File: src/rtl/presence_pkg.sv
// rtl/presence_pkg.sv - shared types and default timing for the ultrasonic presence block
//
// Purpose: FSM state encoding, echo width type and the default 50 MHz timing
//          constants used by presence_ultrasonic and the door servo stage.
// Ports:   none (package).

package presence_pkg;

   typedef enum logic [1:0] {
      IDLE,
      TRIG,
      WAIT_RISE,
      MEASURE
   } state_t;

   localparam int WIDTH_W = 21;
   typedef logic [WIDTH_W-1:0] width_t;

   localparam int unsigned CLK_HZ            = 50_000_000;
   localparam int unsigned DEF_TRIG_CYCLES   = 500;        // 10 us
   localparam int unsigned DEF_MEAS_PERIOD   = 3_000_000;  // 60 ms
   localparam int unsigned DEF_ECHO_TIMEOUT  = 1_250_000;  // 25 ms
   localparam int unsigned DEF_NEAR_THRESH   = 58_000;     // about 20 cm
   localparam int unsigned DEF_CONFIRM_COUNT = 3;
   localparam int          CONFIRM_W         = 4;          // holds 1..15

endpackage

File: src/rtl/echo_conditioner.sv
// rtl/echo_conditioner.sv - echo synchronizer, optional deglitch filter and edge strobes
//
// Purpose: brings the asynchronous echo into the clk domain and produces
//          registered rise/fall strobes plus a level aligned with them.
//          Macro ECHO_DEGLITCH_EN inserts a 4-sample stability filter.
// Ports:
//   clk      in   system clock
//   rst_n    in   synchronous reset, active low
//   echo_i   in   raw asynchronous echo
//   rise_o   out  one-cycle strobe, echo rose
//   fall_o   out  one-cycle strobe, echo fell
//   level_o  out  echo level; high from the cycle after rise_o through the fall_o cycle

module echo_conditioner (
   input  logic clk,
   input  logic rst_n,
   input  logic echo_i,
   output logic rise_o,
   output logic fall_o,
   output logic level_o
);

   logic sync1_q, sync2_q;
   logic clean;
   logic prev_q, rise_q, fall_q, level_q;

   always_ff @(posedge clk) begin
      if (!rst_n) begin
         sync1_q <= 1'b0;
         sync2_q <= 1'b0;
      end else begin
         sync1_q <= echo_i;
         sync2_q <= sync1_q;
      end
   end

`ifdef ECHO_DEGLITCH_EN
   // Output follows the input only once the current sample and the three
   // before it agree, so both edges are delayed equally by 4 cycles.
   logic [2:0] hist_q;
   logic       filt_q;

   always_ff @(posedge clk) begin
      if (!rst_n) begin
         hist_q <= '0;
         filt_q <= 1'b0;
      end else begin
         hist_q <= {hist_q[1:0], sync2_q};
         if (&{hist_q, sync2_q}) begin
            filt_q <= 1'b1;
         end else if (~|{hist_q, sync2_q}) begin
            filt_q <= 1'b0;
         end
      end
   end

   assign clean = filt_q;
`else
   assign clean = sync2_q;
`endif

   // level_q lags prev_q by one so that counting level_o over the span
   // rise_o+1 .. fall_o yields exactly the pulse width.
   always_ff @(posedge clk) begin
      if (!rst_n) begin
         prev_q  <= 1'b0;
         rise_q  <= 1'b0;
         fall_q  <= 1'b0;
         level_q <= 1'b0;
      end else begin
         prev_q  <= clean;
         rise_q  <= clean & ~prev_q;
         fall_q  <= ~clean & prev_q;
         level_q <= prev_q;
      end
   end

   assign rise_o  = rise_q;
   assign fall_o  = fall_q;
   assign level_o = level_q;

endmodule

File: src/rtl/presence_ultrasonic.sv
// rtl/presence_ultrasonic.sv - HC-SR04 ranger driver with debounced presence flag
//
// Purpose: periodically triggers the sensor, measures the echo width in clk
//          cycles (saturating at ECHO_TIMEOUT) and debounces the near/far
//          classification into presence_detected. Optional macro
//          ECHO_DEGLITCH_EN enables the echo stability filter in echo_conditioner.
// Ports:
//   clk                in   system clock, 50 MHz
//   rst_n              in   synchronous reset, active low
//   echo               in   asynchronous echo from the sensor
//   trig               out  trigger pulse to the sensor
//   presence_detected  out  debounced presence, active high
//   echo_cycles        out  last echo width in clk cycles, saturated at ECHO_TIMEOUT
//   sample_valid       out  one-cycle strobe, echo_cycles updated this cycle

module presence_ultrasonic
   import presence_pkg::*;
#(
   parameter int unsigned TRIG_CYCLES   = DEF_TRIG_CYCLES,
   parameter int unsigned MEAS_PERIOD   = DEF_MEAS_PERIOD,
   parameter int unsigned ECHO_TIMEOUT  = DEF_ECHO_TIMEOUT,
   parameter int unsigned NEAR_THRESH   = DEF_NEAR_THRESH,
   parameter int unsigned CONFIRM_COUNT = DEF_CONFIRM_COUNT
) (
   input  logic        clk,
   input  logic        rst_n,
   input  logic        echo,
   output logic        trig,
   output logic        presence_detected,
   output logic [20:0] echo_cycles,
   output logic        sample_valid
);

   localparam int PER_W = $clog2(MEAS_PERIOD);
   localparam logic [PER_W-1:0] PER_LAST  = PER_W'(MEAS_PERIOD - 1);
   localparam logic [PER_W-1:0] TRIG_LAST = PER_W'(TRIG_CYCLES - 1);
   // The period counter restarts at the trigger, so it doubles as the
   // TRIG and WAIT_RISE timer; MEAS_PERIOD > TRIG + 2*TIMEOUT keeps it from wrapping.
   localparam logic [PER_W-1:0] WAIT_LAST = PER_W'(TRIG_CYCLES + ECHO_TIMEOUT - 1);
   localparam width_t           TIMEOUT_W = width_t'(ECHO_TIMEOUT);
   localparam width_t           NEAR_W    = width_t'(NEAR_THRESH);
   localparam logic [CONFIRM_W-1:0] CONFIRM_N = CONFIRM_W'(CONFIRM_COUNT);

   state_t               state_q;
   logic [PER_W-1:0]     period_q;
   width_t               width_q;
   logic [CONFIRM_W-1:0] confirm_q;
   logic                 start_q;
   logic                 trig_q;
   logic                 presence_q;
   width_t               echo_cycles_q;
   logic                 sample_valid_q;

   logic   echo_rise, echo_fall, echo_level;
   width_t width_inc_d;
   logic   rec_d;
   width_t rec_width_d;
   logic   near_d;

   echo_conditioner u_echo (
      .clk     (clk),
      .rst_n   (rst_n),
      .echo_i  (echo),
      .rise_o  (echo_rise),
      .fall_o  (echo_fall),
      .level_o (echo_level)
   );

   // Sample recording: a WAIT_RISE timeout, a falling edge, or the width
   // counter reaching the timeout inside MEASURE.
   always_comb begin
      width_inc_d = width_q;
      if (echo_level && (width_q != TIMEOUT_W)) begin
         width_inc_d = width_q + 21'd1;
      end

      rec_d       = 1'b0;
      rec_width_d = width_q;
      case (state_q)
         WAIT_RISE: begin
            if (!echo_rise && (period_q == WAIT_LAST)) begin
               rec_d       = 1'b1;
               rec_width_d = TIMEOUT_W;
            end
         end
         MEASURE: begin
            if (echo_fall || (width_inc_d == TIMEOUT_W)) begin
               rec_d       = 1'b1;
               rec_width_d = width_inc_d;
            end
         end
         default: ;
      endcase

      near_d = (rec_width_d < NEAR_W) && (rec_width_d != TIMEOUT_W);
   end

   always_ff @(posedge clk) begin
      if (!rst_n) begin
         state_q        <= IDLE;
         period_q       <= '0;
         width_q        <= '0;
         confirm_q      <= '0;
         start_q        <= 1'b1;
         trig_q         <= 1'b0;
         presence_q     <= 1'b0;
         echo_cycles_q  <= '0;
         sample_valid_q <= 1'b0;
      end else begin
         sample_valid_q <= rec_d;

         if (rec_d) begin
            echo_cycles_q <= rec_width_d;
            if (near_d != presence_q) begin
               if ((confirm_q + 4'd1) == CONFIRM_N) begin
                  presence_q <= ~presence_q;
                  confirm_q  <= '0;
               end else begin
                  confirm_q <= confirm_q + 4'd1;
               end
            end else begin
               confirm_q <= '0;
            end
         end

         period_q <= (period_q == PER_LAST) ? '0 : period_q + 1'b1;

         case (state_q)
            IDLE: begin
               if (start_q || (period_q == PER_LAST)) begin
                  state_q  <= TRIG;
                  trig_q   <= 1'b1;
                  start_q  <= 1'b0;
                  period_q <= '0;
               end
            end
            TRIG: begin
               if (period_q == TRIG_LAST) begin
                  state_q <= WAIT_RISE;
                  trig_q  <= 1'b0;
               end
            end
            WAIT_RISE: begin
               if (echo_rise) begin
                  width_q <= '0;
                  state_q <= MEASURE;
               end else if (rec_d) begin
                  state_q <= IDLE;
               end
            end
            MEASURE: begin
               if (rec_d) begin
                  state_q <= IDLE;
               end else begin
                  width_q <= width_inc_d;
               end
            end
            default: state_q <= IDLE;
         endcase
      end
   end

   assign trig              = trig_q;
   assign presence_detected = presence_q;
   assign echo_cycles       = echo_cycles_q;
   assign sample_valid      = sample_valid_q;

endmodule

File: config.mk
export PLATFORM = asap7
export DESIGN_NAME = presence_ultrasonic
export DESIGN_NICKNAME = d
export VERILOG_FILES = /design/src/rtl/presence_pkg.sv /design/src/rtl/echo_conditioner.sv /design/src/rtl/presence_ultrasonic.sv
export SDC_FILE = /design/constraint.sdc
export NUM_CORES = 1
export LEC_CHECK = 0
export BUFFER_PORTS_ARGS = -buffer_cell BUFx2_ASAP7_75t_R
export CORE_ASPECT_RATIO = 1.75
export CORE_MARGIN = 1
export CORE_UTILIZATION = 35
export CORNER = WC
export CTS_BUF_LIST = BUFx16f_ASAP7_75t_R
export DETAILED_ROUTE_END_ITERATION = 12
export GPL_ROUTABILITY_DRIVEN = 0
export SLEW_MARGIN = 20
export SYNTH_ARGS = -nofsm -noshare
export SYNTH_HDL_FRONTEND = slang
export SYNTH_SLANG_ARGS = --single-unit
File: constraint.sdc
# times in ps, capacitances in fF
create_clock -name clk -period 1130 [get_ports clk]
set_input_delay 0 -clock clk [delete_from_list [all_inputs] [get_ports clk]]
set_output_delay 0 -clock clk [all_outputs]
set_load 2 [all_outputs]
# Yosys cells after proc, flatten, opt, wreduce, memory -nomap -nowiden
# Index checks and enable logic that the tools add are counted.
[word_totals] reg_bits=80 in_bits=3 output_inout_bits=24 wordCells=76
[op_classes] addsub=3 order_cmp=1 eq_ne=15 muxes=23 bitwise_logic=5 n_reduce_logical=14
[ops] cell="two-way mux 21 bit" n=5
[ops] cell="one-hot mux 21 bit (2 select lines)" n=2
[ops] cell="two-way mux 22 bit" n=3
[ops] cell="inequality test 21 bit (second input constant)" n=2
[ops] cell="adder 22 x 1 -> 22 bit (second input constant)" n=1
[ops] cell="equality test 22 x 21 -> 1 bit (second input constant)" n=1
[ops] cell="equality test 22 bit (second input constant)" n=1
[ops] cell="equality test 22 x 9 -> 1 bit (second input constant)" n=1
[ops] cell="adder 21 x 1 -> 21 bit (second input constant)" n=1
[ops] cell="equality test 21 bit (second input constant)" n=1
[ops] cell="less-than comparator 21 x 16 -> 1 bit (second input constant)" n=1
[ops] cell="AND reduction 3 bit" n=3
[ops] cell="two-way mux 2 bit" n=4
[ops] cell="two-way mux 4 bit" n=2
[ops] cell="one-hot mux 2 bit (4 select lines)" n=1
[ops] cell="inequality test 2 bit (second input constant)" n=3
[ops] cell="adder 4 x 1 -> 4 bit (second input constant)" n=1
[ops] cell="equality test 2 bit (second input constant)" n=2
[ops] cell="equality test 4 x 2 -> 1 bit (second input constant)" n=1
[ops] cell="two-way mux 1 bit" n=4
[ops] cell="one-hot mux 1 bit (2 select lines)" n=2
[ops] cell="AND reduction 2 bit" n=2
[ops] cell="nonzero test 2 bit" n=2
[ops] cell="logical AND 1 bit" n=3
[ops] cell="other kinds (8)" n=12

# Depth between registers and ports, before layout
# Gate-level depths: netlist (run 1).
[logic_depth] depth_word=11 mapped_depth=18 depth_no_buf=12

# Cells and area by module
# Synthesis (run 1) repeated with hierarchy kept, for this count alone.
[unflattened] hier_cells=579 area_unflattened_um2=69.415
[by_module_without_submodules] module="presence_ultrasonic" instances=1 cells_each=561 area_per_inst_um2=66.849 seq_area_each_um2=21.578
[by_module_without_submodules] module="echo_conditioner" instances=1 cells_each=18 area_per_inst_um2=2.566 seq_area_each_um2=1.750

# Least setup slack after synthesis (run 1)
# Ideal clock, no wire load.
[synth_timing] kind="register to register" startpoint="register width_q[2]" endpoint="register confirm_q[1]" setup_ps=8.2 arrival_time_ps=911.1 required_ps=1121.8 path_slack_ps=210.7 path_stages_with_launch=16 path_buffers=3 synth_period_minus_slack_ps=919.3 cell_sequence="DFFHQNx1 OR5x2 BUFx6f OR4x2 XOR2x2 OR5x1 OR5x1 OA21x2 BUFx6f OA21x2 AO222x2 OA21x2 OA211x2 OA21x2 AO32x1 BUFx3"
[synth_between] elab_chain_len=11 word_cells_on_any_way=16 classes_between="add/sub: 1; order compare: 1; eq/ne: 4; mux: 7; reduce/logical: 3"
[synth_rtl] element="start, declared" line_no="presence_ultrasonic.sv:46" source="width_t width_q;"
[synth_rtl] element="start signal, assigned" line_no="presence_ultrasonic.sv:155" source="width_q <= width_inc_d;"
[synth_rtl] element="parallel branches: the longest is 11 deep, another holds adder 21 x 1 -> 21 bit"
[synth_rtl] element="end signal, assigned" line_no="presence_ultrasonic.sv:119" source="confirm_q <= confirm_q + 4'd1;"
[synth_rtl] element="end, declared" line_no="presence_ultrasonic.sv:47" source="logic [CONFIRM_W-1:0] confirm_q;"
# Several ways; the timed one is not identified.
# A chain may end at the register's enable or synchronous reset.

# Final worst setup path (run 1)
[layout_timing] startpoint="register width_q[0]" endpoint="register confirm_q[2]"
# The elaborated chain is that of the path after synthesis.

==> impl_metrics.json, run 1 <==
{
  "status": "finished clean",
  "p_leak_nw": 1076,
  "finalSetupTns_ps": 0,
  "rr_endpoint": "confirm_q[2]$_SDFFE_PN0P_",
  "power_density_mw_per_mm2": 2203,
  "root_buffer": "BUFx16f",
  "cts_resized": 0,
  "io_pins": 27,
  "antennaDiodeCount": 0,
  "yosys.cell_count.top_type": "DFFHQNx1",
  "numCtsBuffers": 9,
  "final_hold_viol_count": 0,
  "timing.reg2reg.setup_slack_ps": 123,
  "vias": 5016,
  "vdd_drop_max_mv": 1.601,
  "grt_pass1_vias": 4734,
  "syn2layout_area_growth_pct": 8.755,
  "fin_crit_ps": 1007,
  "hold_path_end": "u_echo.sync1_q$_SDFF_PN0_",
  "postSynthCellCount": 567,
  "ys_seq_area_share_pct": 33.20,
  "die_w_um": 12.71,
  "hold_path.class": "input port to register",
  "critPathSlowestCell": "OR5x2",
  "ys.flop_type": "DFFHQNx1",
  "syn_area_um2": 70.28,
  "ant_nets": 0,
  "cts_sinks": 80,
  "hold_slack_ps": 16.49,
  "rsz0062_at_grt": "false",
  "synth_top_area_share_pct": 33.20,
  "worst_setup_path_start_kind": "register",
  "synth_nets": 570,
  "core_um2": 198.2,
  "grt_max_degree": 32,
  "synth_area_leaders": "DFFHQNx1, OA21x2, AND3x1, AND2x2, NOR2x1",
  "drive_gt1_share_pct": 32.81,
  "relSlewSlack_pct": 34.48,
  "ctsHtreeMaxLevel": 3,
  "skew_ps": 6.299,
  "max-cap-violations": 0,
  "timing.final.max_slew_violations": 0,
  "slowest_delay_ps": 129,
  "drc": 0,
  "netlist_top_cells_count": "DFFHQNx1, INVx1, AND3x1",
  "crit_chain": "OR5x2, OR3x1, OR4x1, XOR2x2, OR5x1, OAI21x1, AOI22x1, AO221x1, AND4x1, AO221x1, AO221x1, AO32x1",
  "dieArea_um2": 263.7,
  "avgSynthCellArea_um2": 0.1239,
  "portBuffers": 26,
  "dp_hpwl_um": 1186,
  "initial_core_util_pct": 35.46,
  "crit_top_cell": "AO221x1",
  "path_class": "register to register",
  "insertion_delay_ps": 68,
  "yosysUniqueCellTypes": 40,
  "min_from": "echo",
  "fmax_mhz": 993.3,
  "reg2regPathDepth": 12,
  "endpoint_kind": "register",
  "cp_max_fo": 14,
  "core.rowCount": 69,
  "avgRoutedWirePerCell_um": 2.210,
  "critical_path_required_ps": 1188,
  "wirelength_um": 1565,
  "fin_crit_sh_pct": 89.09,
  "synth-seq-cells": 80,
  "wl_m2_um": 503,
  "dieHeight_um": 20.74,
  "grt_first_pass_wirelength_um": 2430,
  "fill_cells": 950,
  "wl_m3_um": 911,
  "setup_viol": 0,
  "p_total_uw": 168.4,
  "holdPathStages": 4,
  "tightest_slew_ps": 209.7,
  "vias_per_cell": 7.085,
  "cts_tree": "done",
  "grt-ovfl-total": 0,
  "ys_warn_count": 1,
  "track_usage_pct": 7.195,
  "cts_buffer_depth": 2,
  "drt_iter0_drc": 121,
  "clkTransAtPathRegs_ps": 16,
  "synth_top_area_cell": "DFFHQNx1",
  "firstDrtPassIters": 4,
  "wl_m4_um": 69,
  "critPathArrivalTime_ps": 1065,
  "async_reset_ff_share_pct": 0,
  "timing.rr.start": "width_q[0]$_SDFFE_PN0P_",
  "nNetsFinal": 568
}
-- state kept, by name, summed over array words and instances (netlist names), 2 cells and up --
signal	cells
period_q	22
state_q	2
echo_cycles	21
width_q	21
confirm_q	4
-- what timing repair did --
action	4_1_cts	5_1_grt
setup buffers	0	0
endpoints found under the setup margin	0	0
hold buffers	2	0
endpoints found under the hold margin	1	0
-- layer usage --
layer  vias up  GRT usage [%]  share of wire, %
M4          59         0.8987               4.4
M6           0              0                 0
M3         225          17.32                58
M5           0          3.321               5.1
M2        2759          12.85                32
M1        1973              -                 -
M7           -              0                 0
-- critical path, delay by kind of cell (launching register included) --
kind,cells,cell delay (ps)
and+or+nand+nor,5,458
AOI/OAI and AO/OA,6,364
DFF,1,115
xor gates and xnor gates,1,55
-- logic make-up (layout without fill, tap and decap cells) --
family / count (synthesis) / in the layout / synth area share [%]
XOR/XNOR: 24 / 24 / 5.477
AND/OR/NAND/NOR: 247 / 247 / 33.15
AO/OA/AOI/OAI: 115 / 115 / 18.59
flip-flops: 80 / 80 / 33.20
buffers and inverters: 101 / 104 / 9.585
-- where the power goes --
group | leakage [nW] | switching (mW) | internal, mW | total, mW
logic | 789 | 0.00713 | 0.00525 | 0.0132
clock network | 84.2 | 0.0297 | 0.0536 | 0.0834
registers | 203 | 0.00264 | 0.0689 | 0.0718
total | 1080 | 0.0394 | 0.128 | 0.168
-- cells in the final DEF (no fill, tap or decap), types with 3 or more instances in the layout --
master    instances
OR2x2            14
AND2x2           35
OAI21x1          13
OA211x2          10
INVx1            55
DFFHQNx1         80
NOR3x1            4
AO21x1           20
BUFx16f          11
AND3x1           40
XNOR2x2          17
AOI21x1           6
AO32x1           12
NOR2x1           34
OR5x1             7
BUFx2            31
OR3x1            28
NAND2x1          32
AO221x1           7
OR2x4             3
OA21x2           37
OR4x1            18
AND4x1           15
XOR2x2            7
AND5x1            6
AND4x2            4
-- area by class of cell --
cell class              count  area, µm²  share of cell area (%)
inverters                  55      2.406                   3.148
multi-input cells         386      40.21                   52.61
repair buffers             33      2.522                   3.300
clock buffers              11      3.528                   4.617
well taps                 138      4.024                   5.265
flip-flops and latches     80      23.33                   30.52
clock inverters             5     0.4082                  0.5341
-- per-stage QoR --
stage	setup slack [ps]	util, %	instance area (µm²)	cells
finish	123.3	38.56	76.43	708
detailed placement	139.0	36.37	72.08	688
CTS	133.4	38.43	76.17	706
floorplan	210.7	-	70.28	567
global route	104.5	38.56	76.43	708
global placement	155.2	36.37	72.08	688
-- worst max path at each step --
| stage | cells past startpoint | start | slack [ps] | endpoint |
|---|---|---|---|---|
| 2_1_floorplan | 15 | width_q[2]$_SDFFE_PN0P_ | 211 | confirm_q[1]$_SDFFE_PN0P_ |
| 3_3_place_gp | 12 | width_q[0]$_SDFFE_PN0P_ | 155 | confirm_q[2]$_SDFFE_PN0P_ |
| 3_5_place_dp | 12 | width_q[0]$_SDFFE_PN0P_ | 139 | confirm_q[2]$_SDFFE_PN0P_ |
| 4_1_cts | 12 | width_q[0]$_SDFFE_PN0P_ | 133 | confirm_q[2]$_SDFFE_PN0P_ |
| 5_1_grt | 12 | width_q[0]$_SDFFE_PN0P_ | 104 | confirm_q[2]$_SDFFE_PN0P_ |
| 6_report | 12 | width_q[0]$_SDFFE_PN0P_ | 123 | confirm_q[2]$_SDFFE_PN0P_ |
No activity file was read; power rests on OpenSTA's default activity.
==> run 2: changes to the inputs <==
- SYNTH_HIERARCHICAL: unset -> 1
- SYNTH_MINIMUM_KEEP_SIZE: unset -> 0
==> run 2 against run 1 <==
Net effect:
- core utilization rose by 0.50 points
- power fell by 12%
- sequential share of layout area rose by 0.21 points
- final cell count rose by 2.3%
- synthesized area fell by 1.2%
- global-route usage rose by 0.30 points
- non-clock buffer count rose by 1
- clock skew fell by 0.67 ps
- worst hold slack got worse by 4.2 ps
- flip-flop and latch count did not move
- combinational power fell by 66%
- largest cell class unchanged
==> impl_metrics.json, run 2 <==
{
  "cts_buffer_depth": 2,
  "pre_cts_ws_ps": 182.0,
  "wl_m3_um": 922,
  "dp_hpwl_um": 1227,
  "netlist_top_cells_count": "DFFHQNx1, INVx1, AND3x1",
  "vias_per_cell": 6.899,
  "status": "finished clean",
  "wl_m2_um": 494,
  "fin_crit_sh_pct": 84.58,
  "clkTransAtPathRegs_ps": 17,
  "rsz0062_at_grt": "false",
  "tightest_slew_ps": 216.5,
  "root_buffer": "BUFx16f",
  "synth-seq-cells": 80,
  "syn2layout_area_growth_pct": 9.347,
  "fin_crit_ps": 955.8,
  "yosys.cell_count.top_type": "DFFHQNx1",
  "synth_top_area_share_pct": 33.61,
  "ys_warn_count": 33,
  "setup_viol": 0,
  "synth_top_area_cell": "DFFHQNx1",
  "antennaDiodeCount": 0,
  "synth_nets": 582,
  "final_hold_viol_count": 0,
  "final_common_cell": "DFFHQNx1",
  "nNetsFinal": 586,
  "synth_area_leaders": "DFFHQNx1, AND3x1, AND2x2, NAND2x1, INVx1",
  "p_leak_nw": 1066,
  "io_pins": 27,
  "cts_tree": "done",
  "largest_reg_flops": 22,
  "path_class": "register to register",
  "power_density_mw_per_mm2": 1946,
  "portBuffers": 26,
  "ctsHtreeMaxLevel": 3,
  "drive_gt1_share_pct": 29.76,
  "worst_setup_path_start_kind": "register",
  "critPathArrivalTime_ps": 1003,
  "ys_seq_area_share_pct": 33.61,
  "postSynthCellCount": 579,
  "postCtsSetupBuffers": 0,
  "placed_area_um2": 72.07,
  "fin_ws_ps": 174.2,
  "numCtsBuffers": 9,
  "max-cap-violations": 0,
  "vdd_drop_max_mv": 1.075,
  "dieArea_um2": 260.9,
  "cts_resized": 0,
  "async_reset_ff_share_pct": 0,
  "regMostFlops": "period_q",
  "timing.reg2reg.setup_slack_ps": 174,
  "timing.final.max_slew_violations": 0,
  "dieHeight_um": 20.63,
  "hold_slack_ps": 12.24,
  "final_cell_mix": "DFFHQNx1, INVx1, AND3x1",
  "track_usage_pct": 7.492,
  "fmax_mhz": 1046,
  "relSlewSlack_pct": 32.33,
  "ant_nets": 0,
  "core_um2": 194.3,
  "drt_iter0_drc": 97,
  "syn_area_um2": 69.42,
  "insertion_delay_ps": 67,
  "yosysUniqueCellTypes": 38,
  "finalSetupTns_ps": 0,
  "p_total_uw": 147.7,
  "core.rowCount": 68,
  "ys.flop_type": "DFFHQNx1",
  "drc": 0,
  "cts_sinks": 80,
  "grt_pass1_vias": 4745,
  "firstDrtPassIters": 4,
  "grt_first_pass_wirelength_um": 2477,
  "initial_core_util_pct": 35.72,
  "grt_max_degree": 34,
  "wl_m4_um": 71,
  "fill_cells": 965,
  "stdcell_area_um2": 75.90,
  "grt-ovfl-total": 0,
  "wirelength_um": 1593,
  "skew_ps": 5.626,
  "hold_path.class": "input port to register",
  "avgRoutedWirePerCell_um": 2.200,
  "die_w_um": 12.65,
  "critical_path_required_ps": 1177,
  "endpoint_kind": "register",
  "vias": 4995,
  "cp_max_fo": 19,
  "avgSynthCellArea_um2": 0.1199
}
-- run 2: final timing paths --
| path | startpoint | endpoint | cells past startpoint |
|---|---|---|---|
| setup reg to reg | width_q[6]$_SDFFE_PN0P_ | confirm_q[1]$_SDFFE_PN0P_ | 14 |
| hold / removal | rst_n | state_q[1]$_SDFFE_PN0P_ | 2 |
| hold reg to reg | u_echo/clean$_SDFF_PN0_ | u_echo/fall_o$_SDFF_PN0_ | 1 |
| setup / recovery | width_q[6]$_SDFFE_PN0P_ | confirm_q[1]$_SDFFE_PN0P_ | 14 |
-- run 2: where the power goes --
part           internal (mW)  switching [mW]  total [mW]  leakage (nW)
Clock                 0.0451          0.0301      0.0753          73.2
Sequential            0.0672        0.000537      0.0679           203
Combinational        0.00139         0.00231     0.00448           789
-- run 2: cell type report --
cell class	count	area [µm²]	share of cell area, %
Clock inverter	7	0.5978	0.7876
Tap cell	136	3.966	5.225
Inverter	68	2.974	3.919
Clock buffer	9	2.887	3.803
Multi-Input combinational cell	390	39.61	52.19
Sequential cell	80	23.33	30.73
Timing Repair Buffer	34	2.537	3.342
-- run 2: timing repair --
action                     4_1_cts  5_1_grt
setup endpoints to repair        0        0
hold endpoints to repair         1        0
hold buffers                     2        0
-- run 2: metrics by stage --
step,std cells,utilization (%)
floorplan,579,-
global placement,704,37.09
detailed placement,704,37.09
CTS,722,38.96
global route,724,39.06
finish,724,39.06
-- run 2: logic make-up after synthesis --
family                    after synthesis  synth area share, %
AOI/OAI and AO/OA                     109                17.64
DFF                                    80                33.61
buffers and inverters                 109                9.326
and+or+nand+nor                       259                34.26
xor gates and xnor gates               22                5.167
-- run 2: per-layer routing --
layer / global-route usage, % / part of all wire [%] / vias to the layer above
M1: - / - / 1980
M2: 12.90 / 31 / 2742
M3: 17.90 / 58 / 220
M4: 1.326 / 4.5 / 53
M5: 3.768 / 6.5 / 0
M6: 0 / 0 / 0
M7: 0 / 0 / -
-- run 2: worst max-delay path, cell delays in order, from the launching register on --
cell,delay [ps]
DFFHQNx1,112
OR4x1,68
OR4x1,93
BUFx2,68
OR3x1,53
XOR2x2,62
OAI22x1,23
AO31x2,56
NAND2x1,113
AND2x2,62
OA211x2,44
AO211x2,44
XNOR2x1,39
AND5x1,66
AO21x2,27
==> run 3: changes to the inputs <==
- clock period: 1130 -> 799 ps (I/O delays scaled with it)
==> run 3 against run 2 <==
Net effect:
- the run now ends with negative setup slack unresolved
- largest cell class unchanged
- clock power grew 65%
- sequential share of layout area shrank 2.4 points
- worst hold slack lost 4.3 ps
- routed wire length grew 4.8%
- critical path type unchanged
- core utilization grew 3.3 points
- sequential power grew 41%
- via count grew 5.9%
- cell area grew 8.4%
- fmax grew 16%
- clock skew grew 0.79 ps
==> impl_metrics.json, run 3 (synthesized netlist as in run 2, its figures left out) <==
{
  "dieArea_um2": 260.9,
  "p_leak_nw": 1225,
  "rsz0062_at_grt": "true",
  "critPathArrivalTime_ps": 870,
  "final_hold_viol_count": 0,
  "root_buffer": "BUFx16f",
  "worst_setup_path_start_kind": "register",
  "relSlewSlack_pct": 33.37,
  "violations": "negative setup slack",
  "grt-ovfl-total": 0,
  "avgRoutedWirePerCell_um": 2.102,
  "setup_viol": 3,
  "timing.final.max_slew_violations": 0,
  "wirelength_um": 1669,
  "ant_nets": 0,
  "fin_cells": 794,
  "path_class": "register to register",
  "fill_cells": 975,
  "ctsHtreeMaxLevel": 3,
  "drc": 0,
  "portBuffers": 26,
  "largest_reg_flops": 22,
  "grt_max_degree": 37,
  "cts_tree": "done",
  "grt_first_pass_wirelength_um": 2566,
  "drt_iter0_drc": 134,
  "final_cell_mix": "BUFx2, DFFHQNx1, INVx1",
  "reg2regPathDepth": 13,
  "cts_sinks": 80,
  "critical_path_required_ps": 842,
  "antennaDiodeCount": 0,
  "initial_core_util_pct": 35.72,
  "io_pins": 27,
  "dp_hpwl_um": 1312,
  "dieHeight_um": 20.63,
  "endpoint_kind": "register",
  "stdcell_area_um2": 82.27,
  "syn2layout_area_growth_pct": 18.53,
  "timing.reg2reg.setup_slack_ps": -28,
  "tightest_slew_ps": 213.2,
  "status": "finished with violations",
  "insertion_delay_ps": 69,
  "fin_crit_sh_pct": 103.5,
  "fin_crit_ps": 827.3,
  "track_usage_pct": 7.813,
  "core_um2": 194.3,
  "drive_gt1_share_pct": 37.54,
  "fmax_mhz": 1209,
  "timing.critical_path.from": "width_q[3]$_SDFFE_PN0P_",
  "grt_pass1_vias": 5071,
  "power_density_mw_per_mm2": 2757,
  "place_inst": 772,
  "skew_ps": 6.418,
  "cp_max_fo": 8,
  "max-cap-violations": 0,
  "vias_per_cell": 6.664,
  "final_common_cell": "BUFx2",
  "fin_ws_ps": -28.34,
  "vdd_drop_max_mv": 1.689,
  "regMostFlops": "period_q",
  "cts_buffer_depth": 2,
  "timing.rr.start": "width_q[3]$_SDFFE_PN0P_",
  "hold_path.class": "input port to register",
  "crit_end": "confirm_q[2]$_SDFFE_PN0P_",
  "vias": 5291,
  "rr_endpoint": "confirm_q[2]$_SDFFE_PN0P_",
  "clkTransAtPathRegs_ps": 17,
  "die_w_um": 12.65,
  "numCtsBuffers": 9,
  "placed_area_um2": 77.41,
  "nNetsFinal": 656,
  "core.rowCount": 68,
  "firstDrtPassIters": 2
}
-- run 3: changes by cell type in the layout (fill, tap and decap cells not counted), moves of 2 or more --
cell     before  now
BUFx16f       9   12
BUFx2        32   95
BUFx3         1    5
BUFx6f        0    4
INVx3         2    0
-- run 3: cell type report --
cell class | count | area (µm²) | area share, %
multi-input combinational | 390 | 39.88 | 48.47
sequential | 80 | 23.33 | 28.35
timing repair buffer | 104 | 7.946 | 9.658
tap | 136 | 3.966 | 4.820
clock buffer | 12 | 3.849 | 4.678
inverter | 68 | 2.974 | 3.615
clock inverter | 4 | 0.3353 | 0.4076
-- run 3: how the worst min path moves through the flow --
stage               cells after the start  start                          end  slack [ps]
global route                            2  rst_n  echo_cycles[3]$_SDFFE_PN0P_           9
CTS                                     2  rst_n     u_echo/fall_o$_SDFF_PN0_           5
floorplan                               1  rst_n     u_echo/fall_o$_SDFF_PN0_           7
finish                                  2  rst_n  echo_cycles[3]$_SDFFE_PN0P_           8
global placement                        2   echo    u_echo/sync1_q$_SDFF_PN0_          38
detailed placement                      2   echo    u_echo/sync1_q$_SDFF_PN0_          37
-- run 3: power by group --
part	leakage [nW]	switching [mW]	internal, mW
Combinational	932	0.00364	0.00224
Clock	90.2	0.0420	0.0821
Sequential	203	0.000492	0.0950
Total	1220	0.0462	0.179
-- run 3: repair_timing --
item                                    4_1_cts  5_1_grt
pin swaps                                    15        8
endpoints found under the hold margin         1        0
setup buffers                                 2        2
hold buffers                                  2        0
endpoints found under the setup margin        3        5
resized for setup                             3        2
-- run 3: per-layer routing --
layer  wire length [µm]  up-vias  track usage (%)
M7                    0        -                0
M6                    0        0                0
M5                   90        0            3.661
M4                   64       57            1.492
M3                 1000      187            19.37
M2                  513     2929            12.74
M1                    -     2118                -
-- run 3: per-stage QoR --
step | setup slack (ps) | utilization [%] | hold slack (ps) | total power, mW | setup TNS [ps]
global placement | -34.73 | 39.83 | 37.64 | 0.1049 | -81.97
finish | -28.34 | 42.34 | 7.931 | 0.2268 | -74.62
global route | -38.78 | 42.34 | 8.562 | 0.2315 | -106.7
CTS | -30.27 | 42.25 | 5.298 | 0.2281 | -80.40
floorplan | -49.12 | - | 7.075 | 0.1037 | -170.5
detailed placement | -41.90 | 39.83 | 37.50 | 0.1050 | -108.0
-- run 3: critical path, stage by stage, from the launching register on --
cell and delay, ps:
DFFHQNx1 80, OR4x1 63, OR4x2 89, OR4x2 93, XOR2x2 62, AND5x2 51
AO31x2 54, AND5x1 66, OR3x1 29, OA211x2 43, AO211x2 45, XNOR2x1 39
OR2x2 39, AND4x1 46
